<file path="config.mk">
export PLATFORM = asap7
export DESIGN_NAME = spi_register_transceiver
export DESIGN_NICKNAME = d
export VERILOG_FILES = /design/src/rtl/spi_pkg.sv /design/src/rtl/spi_edge_detect.sv /design/src/rtl/spi_register_transceiver.sv
export SDC_FILE = /design/constraint.sdc
export NUM_CORES = 1
export LEC_CHECK = 0
export BUFFER_PORTS_ARGS = -buffer_cell BUFx2_ASAP7_75t_R
export CORE_MARGIN = 1
export CORE_UTILIZATION = 52
export CORNER = TC
export DETAILED_ROUTE_END_ITERATION = 6
export GPL_TIMING_DRIVEN = 0
export PLACE_DENSITY = 0.85
export REMOVE_ABC_BUFFERS = 1
export SYNTH_ARGS = -nofsm -noshare
export SYNTH_HDL_FRONTEND = slang
export SYNTH_HIERARCHICAL = 1
export SYNTH_MINIMUM_KEEP_SIZE = 0
export SYNTH_SLANG_ARGS = --single-unit
export TNS_END_PERCENT = 30
</file>
<file path="constraint.sdc">
# times in ps, capacitances in fF
create_clock -name clk -period 270 [get_ports clk]
set_input_delay 27 -clock clk [delete_from_list [all_inputs] [get_ports clk]]
set_output_delay 27 -clock clk [all_outputs]
set_load 1 [all_outputs]
</file>
<file path="src/rtl/spi_pkg.sv">
// spi_pkg: shared state encoding and command-field positions for the SPI register transceiver
package spi_pkg;

    typedef enum logic [1:0] {
        WAIT_DESELECT,
        IDLE,
        CMD,
        DATA
    } state_t;

    localparam int CMD_WRITE_BIT = 7;
    localparam int CMD_REG_MSB   = 6;

endpackage

</file>
<file path="src/rtl/spi_edge_detect.sv">
// spi_edge_detect: one-cycle rise/fall pulses from an already-synchronized sck
module spi_edge_detect (
    input  logic clk,
    input  logic reset,
    input  logic sck,
    output logic rise_pulse,
    output logic fall_pulse
);

    logic sck_prev_q, sck_prev_d;

    // previous sck level is simply the current one
    always_comb sck_prev_d = sck;

    // remember last sck level; mode 0 idles low so reset to 0
    always_ff @(posedge clk) begin
        if (reset) sck_prev_q <= 1'b0;
        else       sck_prev_q <= sck_prev_d;
    end

    assign rise_pulse = !sck_prev_q && sck;
    assign fall_pulse = sck_prev_q && !sck;

endmodule

</file>
<file path="src/rtl/spi_register_transceiver.sv">
// spi_register_transceiver: SPI mode-0 slave framing a command byte followed by burst data words
module spi_register_transceiver
    import spi_pkg::*;
#(
    parameter int CMD_WIDTH  = 8,
    parameter int WORD_WIDTH = 32
) (
    input  logic                  clk,
    input  logic                  reset,
    input  logic [WORD_WIDTH-1:0] word_to_output,
    output logic [WORD_WIDTH-1:0] word_received,
    output logic [CMD_WIDTH-1:0]  command,
    output logic                  command_ready,
    output logic                  word_rx_complete,
    output logic                  frame_aborted,
    input  logic                  sck,
    input  logic                  sdi,
    input  logic                  cs,
    output logic                  sdo
);

    localparam int MAX_W = (CMD_WIDTH > WORD_WIDTH) ? CMD_WIDTH : WORD_WIDTH;
    localparam int CW    = $clog2(MAX_W + 1);

    state_t                state_q, state_d;
    logic [CW-1:0]         cnt_q, cnt_d;
    logic [CMD_WIDTH-1:0]  cmd_sr_q, cmd_sr_d;
    logic [WORD_WIDTH-1:0] rx_sr_q, rx_sr_d;
    logic [WORD_WIDTH-1:0] tx_sr_q, tx_sr_d;
    logic [CMD_WIDTH-1:0]  command_q, command_d;
    logic [WORD_WIDTH-1:0] word_q, word_d;
    logic                  cmd_rdy_q, cmd_rdy_d;
    logic                  wrx_q, wrx_d;
    logic                  abort_q, abort_d;
    logic                  cs_prev_q, cs_prev_d;
    logic                  rise, fall, deselect;

    spi_edge_detect u_edge (
        .clk        (clk),
        .reset      (reset),
        .sck        (sck),
        .rise_pulse (rise),
        .fall_pulse (fall)
    );

    // deselect beats any sck edge in the same cycle, so a completing bit is dropped
    assign deselect = cs && (state_q == CMD || state_q == DATA);

    // framing FSM: next state, shift registers, held outputs and one-cycle pulses
    always_comb begin
        state_d   = state_q;
        cnt_d     = cnt_q;
        cmd_sr_d  = cmd_sr_q;
        rx_sr_d   = rx_sr_q;
        tx_sr_d   = tx_sr_q;
        command_d = command_q;
        word_d    = word_q;
        cmd_rdy_d = 1'b0;
        wrx_d     = 1'b0;
        abort_d   = 1'b0;
        cs_prev_d = cs;
        if (deselect) begin
            state_d = IDLE;
            tx_sr_d = '0;
            abort_d = (cnt_q != '0);
        end else begin
            case (state_q)
                WAIT_DESELECT: state_d = cs ? IDLE : WAIT_DESELECT;
                IDLE: if (!cs && cs_prev_q) begin
                    state_d = CMD;
                    cnt_d   = '0;
                    tx_sr_d = '0;
                end
                CMD: if (rise) begin
                    cmd_sr_d = {cmd_sr_q[CMD_WIDTH-2:0], sdi};
                    if (cnt_q == CW'(CMD_WIDTH - 1)) begin
                        command_d = cmd_sr_d;
                        cmd_rdy_d = 1'b1;
                        state_d   = DATA;
                        cnt_d     = '0;
                    end else cnt_d = cnt_q + CW'(1);
                end
                DATA: if (rise) begin
                    rx_sr_d = {rx_sr_q[WORD_WIDTH-2:0], sdi};
                    if (cnt_q == CW'(WORD_WIDTH - 1)) begin
                        word_d = rx_sr_d;
                        wrx_d  = 1'b1;
                        cnt_d  = '0;
                    end else cnt_d = cnt_q + CW'(1);
                end else if (fall) begin
                    tx_sr_d = (cnt_q == '0) ? word_to_output : {tx_sr_q[WORD_WIDTH-2:0], 1'b0};
                end
                default: state_d = WAIT_DESELECT;
            endcase
        end
    end

    // state and datapath registers; reset parks in WAIT_DESELECT so a low cs never decodes
    always_ff @(posedge clk) begin
        if (reset) begin
            state_q   <= WAIT_DESELECT;
            cnt_q     <= '0;
            cmd_sr_q  <= '0;
            rx_sr_q   <= '0;
            tx_sr_q   <= '0;
            command_q <= '0;
            word_q    <= '0;
            cmd_rdy_q <= 1'b0;
            wrx_q     <= 1'b0;
            abort_q   <= 1'b0;
            cs_prev_q <= 1'b1;
        end else begin
            state_q   <= state_d;
            cnt_q     <= cnt_d;
            cmd_sr_q  <= cmd_sr_d;
            rx_sr_q   <= rx_sr_d;
            tx_sr_q   <= tx_sr_d;
            command_q <= command_d;
            word_q    <= word_d;
            cmd_rdy_q <= cmd_rdy_d;
            wrx_q     <= wrx_d;
            abort_q   <= abort_d;
            cs_prev_q <= cs_prev_d;
        end
    end

    assign command          = command_q;
    assign word_received    = word_q;
    assign command_ready    = cmd_rdy_q;
    assign word_rx_complete = wrx_q;
    assign frame_aborted    = abort_q;
    assign sdo              = tx_sr_q[WORD_WIDTH-1];

endmodule
</file>
Word level (Yosys, flattened, before mapping)
Index checks and enable logic that the tools add are counted.
Word-level totals
  register bits after elaboration: 123
  bits of input ports: 37
  output and inout bits: 44
  logic and storage cells: 78
Cells by class
  $add $sub $neg: 1
  equal/unequal tests: 14
  mux-type cells: 19
  bitwise logic cells: 4
  reductions and logical operators: 27
Operators with widths (number)
  $mux 32: 4
  $pmux 32 s2: 1
  $mux 6: 5
  $reduce_and 4->1: 5
  $pmux 6 s3: 1
  $ne 2x2->1 const B: 5
  $reduce_or 4->1: 2
  $add 6x1->6 const B: 1
  $eq 6x3->1 const B: 1
  $eq 6x5->1 const B: 1
  $logic_not 6->1: 1
  $mux 2: 3
  $ne 3x3->1 const B: 2
  $pmux 2 s3: 1
  $reduce_and 3->1: 2
  $reduce_bool 3->1: 2
  $reduce_bool 6->1: 1
  $reduce_and 5->1: 1
  $eq 2x2->1 const B: 2
  $logic_and 1x1->1: 4
  $mux 1: 4
  $not 1->1: 4
  $reduce_bool 4->1: 1
  $reduce_or 2->1: 2
  7 further kinds: 9

Depth between registers and ports, before layout
Gate-level depths: netlist of the first run.
  depth after elaboration: 5
  depth in mapped cells: 8
  mapped depth without buffers: 6

By module
The synthesis of the first run kept the hierarchy.
By module, submodules not included
  spi_register_transceiver: instances 1, cells each 523, area each 74.416 µm², sequential area each 35.575 µm²
  spi_edge_detect: instances 1, cells each 5, area each 0.729 µm², sequential area each 0.292 µm²

Worst setup path after synthesis of the first run
Ideal clock, no wire load.
  path kind: reg2reg
  start point: reg cnt_q[4]
  end point: reg tx_sr_q[10]
  library setup time: 17.9 ps
  arrival: 247.0 ps
  data required time: 252.1 ps
  slack: 5.0 ps
  stages on the path, launching flop included: 8
  path buffers: 2
  period minus slack after synthesis: 265.0 ps
  cell sequence: DFFHQNx1 > AND3x1 > AND4x2 > OR5x1 > BUFx6f > BUFx12f > OAI22x1 > OA21x2
On the way
  word-level cells in the longest chain between the ends: 5
Ends and longest elaborated chain
  start, declared: line spi_register_transceiver.sv:26  | logic [CW-1:0] cnt_q, cnt_d;
  start signal, assigned: line spi_register_transceiver.sv:114  | cnt_q <= cnt_d;
  $logic_not 6->1: line spi_register_transceiver.sv:91  | tx_sr_d = (cnt_q == '0) ? word_to_output : {tx_sr_q[WORD_WIDTH-2:0], 1'b0};
  $mux 32: line spi_register_transceiver.sv:91
  $mux 32: line spi_register_transceiver.sv:90  | end else if (fall) begin
  $mux 32: line spi_register_transceiver.sv:83  | DATA: if (rise) begin
  $pmux 32 s2: line spi_register_transceiver.sv:67  | case (state_q)
  end signal, assigned: line spi_register_transceiver.sv:117  | tx_sr_q <= tx_sr_d;
  end, declared: line spi_register_transceiver.sv:29  | logic [WORD_WIDTH-1:0] tx_sr_q, tx_sr_d;
No other way between the ends. The select of a mux whose other input is x is not followed.
A chain may end at the register's enable or synchronous reset.

Worst setup path in the final report of the first run
  start point: reg state_q[1]
  end point: reg tx_sr_q[18]
On the way
  word-level cells in the longest chain between the ends: 4
  elaborated cells between the ends (all ways): 12
  those cells by class: eq/ne: 6; mux: 1; reduce/logical: 5
Ends and longest elaborated chain
  start, declared: line spi_register_transceiver.sv:25  | state_t state_q, state_d;
  start signal, assigned: line spi_register_transceiver.sv:113  | state_q <= state_d;
  branches (longest 4 deep; another with $reduce_and 4->1)
Parallel ways; which one is timed is not known.

==> impl_metrics.yaml, run 1 <==
run_status:
  outcome: "completed"
sta:
  hold_viol: 0
  fin_ws_ps: 2.49
  fin_crit_sh_pct: 99.1
  setup_viol: 0
  drv_slew: 0
  grt_setup_unrepaired: "yes"
  hold_ws_ps: 3.16
  post-route-min-period_ps: 268
  tightest_slew_ps: 175
  fin_skew_ps: 4.55
  timing.fmax_mhz: 3740
  slew-limit-headroom_pct: 45.2
  tns_ps: 0
place:
  placed_area_um2: 79.5
  pre_cts_ws_ps: -127
  portBuffers: 80
  gp_congestion: 0.573
  dp.cells: 657
  dp_hpwl_um: 841
setup_path:
  cp.arrival_ps: 336
  cp-end-kind: "flop"
  crit_path_max_incr_delay_ps: 75
  crit_path_top_delay_cell: "DFFHQNx2"
  r2r-end: "tx_sr_q[18]"
  start_kind: "flop"
  cp_common_cell: "BUFx12f"
  cp.required_ps: 338
  reg2regPathDepth: 6
  crit_path_max_fanout: 12
  reg2reg_from: "state_q[1]"
  cp_cell_sequence: "BUFx6f -> OR5x2 -> BUFx12f -> BUFx12f -> OAI22x1 -> OA21x2"
  worstSetupPathType: "flop to flop"
  rrSetupSlack_ps: 2
cells_and_area:
  fillerInstances: 611
  stdcell_area_um2: 96.4
  antennaDiodeCount: 0
  final_util_pct: 67.7
  num-nets-final: 735
  fin_cells: 799
  multi_input_area_um2: 32.4
  register_area_um2: 35.9
  drive_gt1_share_pct: 47.8
  area_growth_pct: 28.3
routing:
  routed_wirelength_mm: 1.68
  antenna_left: 0
  dr.first_iter.drc_count: 155
  via_per_inst: 7.07
  avgRoutedWirePerCell_um: 2.10
  num_vias: 5651
  drc: 0
  first_pass_iters: 4
synth:
  ys_seq_elements: 123
  yosys_warnings: 33
  ys_seq_area_share_pct: 47.7
  synth_top_area_share_pct: 47.7
  syn_inst: 528
  synth.distinct_cells: 34
  synth_area_leaders: "DFFHQNx1 48%, OAI22x1 12%, OA211x2 7.3%"
  syn-cell-area_um2: 75.1
  avgSynthCellArea_um2: 0.142
  yosys.area.top_type: "DFFHQNx1"
floorplan:
  die_w_um: 14.0
  pin_count: 81
  die_h_um: 14.0
  start_util_pct: 52.8
  placeableCoreArea_um2: 142
  die_area_um2: 197
  row_count: 44
clock_network:
  cts_tree: "done"
  cts_sinks: 123
  clk_pin_slew_ps: 14
  clock_path_buffers: 2
  cts-root-buf: "BUFx4"
  clk_latency_ps: 83
  cts_buffers: 17
  htree_levels: 4
global_routing:
  grt_use_total_pct: 10.4
  grt-ovfl-total: 0
  grt_pass1_wl_mm: 2.60
  grt_max_degree: 57
  grt_pass1_vias: 5335
power_and_ir_drop:
  power_density_nw_per_um2: 14000
  ir_worst_vdd_mv: 5.93
  power_leakage_nw: 101
  totalPowerFinal_mw: 1.35
hold_path:
  hold_depth: 4
  min_to: "tx_sr_q[10]"
  holdCritPathClass: "input port to flop"
  min_from: "word_to_output[10]"
job:
  cap_violations: 0
cells in the mapped netlist:
| library cell | instances |
|---|---|
| DFFHQNx1 | 123 |
| INVx1 | 80 |
| OAI22x1 | 62 |
| OA211x2 | 47 |
| NAND2x1 | 44 |
| OA21x2 | 38 |
| AND3x1 | 36 |
| BUFx2 | 26 |
| AO21x1 | 16 |
| BUFx12f | 7 |
| BUFx3 | 7 |
| NOR2x1 | 7 |
| AND2x2 | 4 |
| AND4x1 | 4 |
| OR4x1 | 4 |
| AND2x4 | 2 |
| INVx2 | 2 |
| OR2x2 | 2 |
| OR5x1 | 2 |
| AND3x2 | 1 |
| AND3x4 | 1 |
| AND4x2 | 1 |
| AO22x1 | 1 |
| AO32x1 | 1 |
| AO33x2 | 1 |
| AOI211x1 | 1 |
| AOI21x1 | 1 |
| BUFx6f | 1 |
| NAND2x2 | 1 |
| NOR2x2 | 1 |
| OAI21x1 | 1 |
| OR2x6 | 1 |
| OR3x1 | 1 |
| OR4x2 | 1 |
per-layer routing:
metal	wire [µm]	GRT usage [%]	vias to the layer above
M4	209	4.13	61
M2	605	22.8	2992
M5	52	3.18	0
M3	811	20.8	418
M1	-	-	2180
M7	0	0	-
M6	0	0	0
kinds of logic (layout without fill, tap and decap cells):
family                 count (synthesis)  after routing  share of synthesized area, %
flip-flops                           123            123                          47.7
AND/OR/NAND/NOR                      113            119                          14.1
buffers and inverters                123            299                          10.8
AO/OA/AOI/OAI                        169            170                          27.4
registers in the layout (all words and copies together), names as in the netlist:
register,count
cmd_sr_q,7
cnt_q,6
word_received,32
rx_sr_q,31
frame_aborted,1
cs_prev_q,1
word_rx_complete,1
command,8
tx_sr_q,32
command_ready,1
u_edge/sck_prev_q,1
state_q,2
timing repair:
item	in CTS	in global routing
gates cloned	7	0
setup buffers	24	5
hold buffers	63	11
pin swaps	7	9
gates resized for setup	23	3
setup endpoints to repair	114	63
endpoints found under the hold margin	41	11
power by group:
group | internal (mW) | switching [mW]
Combinational | 0.0300 | 0.0331
Sequential | 0.545 | 0.00205
Clock | 0.511 | 0.224
how the worst max path moves through the flow:
stage               startpoint           to  slack, ps
finish              state_q[1]  tx_sr_q[18]          2
global route          cnt_q[3]  tx_sr_q[18]         -3
CTS                 state_q[0]  rx_sr_q[20]         -3
detailed placement    cnt_q[4]   tx_sr_q[8]       -127
global placement      cnt_q[4]   tx_sr_q[6]       -170
floorplan             cnt_q[4]  tx_sr_q[10]       -129
worst max-delay path, delay by kind of cell, from the launching register on:
family / cells / cell delay [ps]
DFF: 1 / 75
AOI/OAI and AO/OA: 2 / 44
buffers and inverters: 3 / 75
and+or+nand+nor: 1 / 56
layout by cell type, fill, tap and decap left out, types with 2 or more instances in the layout:
| cell | count |
|---|---|
| BUFx10 | 19 |
| INVx1 | 77 |
| AND3x1 | 33 |
| DFFHQNx2 | 4 |
| BUFx6f | 10 |
| DFFHQNx1 | 119 |
| OA21x2 | 38 |
| AND2x4 | 2 |
| AND4x2 | 3 |
| NOR2x1 | 6 |
| INVx3 | 2 |
| OR4x2 | 3 |
| NAND2x2 | 2 |
| OA211x2 | 47 |
| AND3x2 | 3 |
| AND2x2 | 4 |
| AND3x4 | 3 |
| AO21x1 | 16 |
| INVx2 | 5 |
| OAI22x1 | 62 |
| OR4x1 | 3 |
| NAND2x1 | 44 |
| NOR2x2 | 2 |
| BUFx24 | 5 |
| OR2x2 | 2 |
| OR2x6 | 2 |
| BUFx3 | 18 |
| BUFx2 | 157 |
| AO33x2 | 2 |
| AND4x1 | 4 |
| BUFx12f | 3 |
cell type report:
class / count / area share [%]
Sequential cell: 123 / 37.3
Multi-Input combinational cell: 289 / 33.6
Timing Repair Buffer: 185 / 15.6
Clock buffer: 29 / 6.75
Inverter: 82 / 3.80
Tap cell: 88 / 2.66
Clock inverter: 3 / 0.257
No activity file was read; power rests on OpenSTA's default activity.
==> run 2: changes to the inputs <==
- CORE_UTILIZATION: 52 -> 55
- RECOVER_POWER: unset -> 100
- clock period: 270 -> 300 ps (I/O delays scaled with it)
==> impl_metrics.yaml, run 2 (synthesis results as in run 1) <==
run_status:
  outcome: "finished, violations left"
  violations: "setup timing"
cells_and_area:
  final_util_pct: 69.6
  antennaDiodeCount: 0
  multi_input_area_um2: 32.1
  stdcell_area_um2: 91.6
  num-nets-final: 706
  drive_gt1_share_pct: 45.0
  area_growth_pct: 21.9
  layout_common_cells: "147 x BUFx2, 121 x DFFHQNx1, 78 x INVx1"
  register_area_um2: 35.9
  mostFrequentLayoutCell: "BUFx2"
  fillerInstances: 600
sta:
  drv_slew: 0
  timing.fmax_mhz: 3330
  post-route-min-period_ps: 300
  fin_crit_sh_pct: 100
  fin_ws_ps: -0.381
  slew-limit-headroom_pct: 54.0
  fin_skew_ps: 5.77
  hold_ws_ps: 3.62
  grt_setup_unrepaired: "yes"
  setup_viol: 4
  hold_viol: 0
  tightest_slew_ps: 147
global_routing:
  grt_pass1_vias: 5077
  grt_max_degree: 57
  grt-ovfl-total: 0
  grt_use_total_pct: 9.63
  grt_pass1_wl_mm: 2.39
floorplan:
  placeableCoreArea_um2: 132
  pin_count: 81
  die_area_um2: 187
  row_count: 42
  die_w_um: 13.7
  start_util_pct: 57.1
  die_h_um: 13.7
routing:
  antenna_left: 0
  num_vias: 5512
  dr.first_iter.drc_count: 118
  drc: 0
  first_pass_iters: 4
  via_per_inst: 7.20
  routed_wirelength_mm: 1.54
  avgRoutedWirePerCell_um: 2.01
hold_path:
  hold_depth: 4
  holdCritPathClass: "input port to flop"
  min_to: "tx_sr_q[2]"
  min_from: "word_to_output[2]"
setup_path:
  r2r-end: "word_received[26]"
  crit_path_top_delay_cell: "DFFHQNx2"
  reg2reg_from: "state_q[0]"
  reg2regPathDepth: 5
  cp.arrival_ps: 365
  crit_path_max_incr_delay_ps: 76
  cp-end-kind: "flop"
  cp_common_cell: "AND3x4"
  cp_cell_sequence: "NOR2x2 -> AND3x4 -> AND3x4 -> OR2x6 -> OAI22x1"
  cp.required_ps: 364
  rrSetupSlack_ps: -0.4
  crit_path_max_fanout: 16
  start_kind: "flop"
  worstSetupPathType: "flop to flop"
clock_network:
  cts_sinks: 123
  cts_buffers: 17
  clk_pin_slew_ps: 14
  cts_tree: "done"
  clk_latency_ps: 84
  htree_levels: 4
  clock_path_buffers: 2
  cts-root-buf: "BUFx4"
place:
  portBuffers: 80
  gp_congestion: 0.534
  pre_cts_ws_ps: -89.2
  dp_hpwl_um: 843
  placed_area_um2: 79.3
power_and_ir_drop:
  ir_worst_vdd_mv: 5.03
  power_leakage_nw: 91.6
  power_density_nw_per_um2: 11900
job:
  cap_violations: 0
[run 2: changes by cell type in the layout (fill, tap and decap cells not counted), sizes merged]
| cell | delta |
|---|---|
| AND4 | -1 |
| OR4 | -1 |
| BUF | -30 |
| INV | +3 |
[run 2: repair_timing]
item,in CTS,in global routing
cloned,4,1
setup buffers,1,9
endpoints found under the hold margin,41,23
pin swaps,4,6
setup endpoints to repair,97,53
resized for setup,13,2
hold buffers,42,23
[run 2: worst max-delay path by stage]
stage	start	to	slack (ps)	depth (start not counted)
finish	state_q[0]	word_received[26]	-0.4	5
global route	state_q[1]	rx_sr_q[22]	-3	4
CTS	cnt_q[4]	tx_sr_q[19]	-29	6
detailed placement	state_q[1]	word_received[22]	-89	5
global placement	cnt_q[4]	tx_sr_q[12]	-140	5
floorplan	cnt_q[4]	tx_sr_q[10]	-99	5
[run 2: per-stage QoR]
step	power (mW)	instances	setup TNS (ps)
finish	1.09	766	-0.930
global route	1.11	766	-7.46
CTS	1.08	732	-754
detailed placement	0.539	653	-6280
global placement	0.539	651	-8055
floorplan	0.526	487	-4551
[run 2: routing by layer]
metal | vias to the layer above | wire (µm) | track usage (%)
M1 | 2116 | - | -
M2 | 2934 | 571 | 21.6
M3 | 390 | 751 | 18.2
M4 | 68 | 162 | 3.99
M5 | 2 | 49 | 3.45
M6 | 2 | 0 | 0
M7 | - | 1 | 0
[run 2: layout make-up]
| cell class | count | share of cell area (%) |
|---|---|---|
| Timing Repair Buffer | 158 | 13.2 |
| Multi-Input combinational cell | 287 | 35.0 |
| Tap cell | 84 | 2.67 |
| Sequential cell | 123 | 39.2 |
| Clock inverter | 6 | 0.589 |
| Clock buffer | 26 | 5.36 |
| Inverter | 82 | 3.98 |
[run 2: critical path: cells and delay by family (launching register included)]
kind               cells  cell delay, ps
DFF                    1              76
AOI/OAI and AO/OA      1              21
and+or+nand+nor        4             163
[run 2: power breakdown]
part	total [mW]	internal, mW	leakage, nW	switching [mW]
sequential	0.493	0.490	27.0	0.00229
combinational	0.0504	0.0237	56.7	0.0266
clock	0.546	0.342	7.85	0.204
==> run 3: changes to the inputs <==
- BUFFER_PORTS_ARGS: -buffer_cell BUFx2_ASAP7_75t_R -> -buffer_cell BUFx3_ASAP7_75t_R
- SKIP_LAST_GASP: unset -> 1
==> impl_metrics.yaml, run 3 (synthesis results as in run 1) <==
cells_and_area:
  final_util_pct: 71.3
  num-nets-final: 714
  drive_gt1_share_pct: 45.2
  antennaDiodeCount: 0
  area_growth_pct: 24.9
  layout_common_cells: "121 x DFFHQNx1, 121 x BUFx2, 79 x INVx1"
sta:
  drv_slew: 0
  setup_viol: 32
  hold_ws_ps: 5.81
  fin_ws_ps: -10.1
  fin_skew_ps: 7.25
  tightest_slew_ps: 152
  hold_viol: 0
  tns_ps: -138
  fin_crit_sh_pct: 103
  timing.fmax_mhz: 3220
  grt_setup_unrepaired: "yes"
  slew-limit-headroom_pct: 52.5
  post-route-min-period_ps: 310
setup_path:
  cp.arrival_ps: 380
  start_kind: "flop"
  worstSetupPathType: "flop to flop"
  cp.required_ps: 370
  cp-end-kind: "flop"
  crit_path_max_fanout: 32
  reg2reg_from: "u_edge/sck_prev_q"
  r2r-end: "rx_sr_q[0]"
  reg2regPathDepth: 5
  rrSetupSlack_ps: -10
global_routing:
  grt_pass1_vias: 5187
  grt-ovfl-total: 0
  grt_max_degree: 57
  grt_pass1_wl_mm: 2.47
  grt_use_total_pct: 10.0
routing:
  avgRoutedWirePerCell_um: 2.03
  drc: 0
  antenna_left: 0
  first_pass_iters: 3
  routed_wirelength_mm: 1.57
  num_vias: 5450
  via_per_inst: 7.04
  dr.first_iter.drc_count: 135
hold_path:
  min_to: "word_received[0]"
  hold_depth: 5
  min_from: "sdi"
  holdCritPathClass: "input port to flop"
floorplan:
  die_h_um: 13.7
  placeableCoreArea_um2: 132
  start_util_pct: 57.1
  row_count: 42
  die_area_um2: 187
  pin_count: 81
  die_w_um: 13.7
place:
  dp_hpwl_um: 853
  gp_congestion: 0.532
  portBuffers: 80
clock_network:
  htree_levels: 4
  clk_latency_ps: 85
  clock_path_buffers: 2
  cts_tree: "done"
  cts_buffers: 17
  cts-root-buf: "BUFx4"
  clk_pin_slew_ps: 15
  cts_sinks: 123
run_status:
  outcome: "finished, violations left"
  violations: "setup timing"
power_and_ir_drop:
  power_density_nw_per_um2: 13000
  power_leakage_nw: 95.1
  ir_worst_vdd_mv: 4.80
job:
  cap_violations: 0
run 3: changes by cell type in the layout (fill, tap and decap cells not counted), moves of 2 or more:
cell,before,now
BUFx3,10,42
INVx3,3,0
BUFx24,1,4
BUFx10,19,22
BUFx12f,2,0
BUFx2,147,121
BUFx4f,3,1
run 3: worst max-delay path by stage:
stage / start / endpoint / slack, ps / cells after the start
floorplan: cnt_q[4] / tx_sr_q[10] / -99 / 5
global placement: cnt_q[4] / tx_sr_q[19] / -139 / 5
detailed placement: state_q[1] / word_received[12] / -89 / 5
CTS: cnt_q[4] / tx_sr_q[13] / -36 / 6
global route: u_edge/sck_prev_q / rx_sr_q[26] / -13 / 5
finish: u_edge/sck_prev_q / rx_sr_q[0] / -10 / 5
run 3: repair_timing:
action | 4_1_cts | 5_1_grt
setup endpoints to repair | 97 | 56
gates resized for setup | 9 | 1
gates cloned | 4 | 1
setup buffers | 3 | 6
pin swaps | 2 | 2
endpoints found under the hold margin | 42 | 7
hold buffers | 67 | 7
run 3: layer usage:
layer	vias up	wire (µm)	track usage (%)
M5	0	47	3.51
M2	2903	591	22.3
M4	58	154	3.66
M7	-	0	0
M1	2132	-	-
M6	0	0	0
M3	357	780	19.5
run 3: worst max-delay path, cell delays in order (launching register included):
cell      delay, ps
DFFHQNx1         59
AND2x4           30
INVx1            28
OR4x2            98
NAND2x1          32
OA211x2          32
run 3: area by class of cell:
type                    instances  area (µm²)
flip-flops and latches        123        35.9
inverters                      82        3.63
clock inverters                 5       0.539
repair buffers                166        13.2
clock buffers                  27        6.25
fillers                       596        37.8
well taps                      84        2.45
multi-input cells             287        31.9
run 3: stage by stage:
step | setup slack (ps) | std cells | area [µm²] | power (mW)
CTS | -36.3 | 759 | 93.1 | 1.22
detailed placement | -89.0 | 653 | 80.5 | 0.542
finish | -10.1 | 774 | 93.9 | 1.22
floorplan | -99.0 | 487 | 70.7 | 0.526
global route | -13.0 | 774 | 93.9 | 1.24
global placement | -139 | 651 | 80.1 | 0.542
run 3: where the power goes:
part	internal (mW)	switching, mW	total (mW)
Combinational	0.0281	0.0280	0.0562
Sequential	0.490	0.00180	0.492
Clock	0.452	0.217	0.669
Total	0.970	0.247	1.22
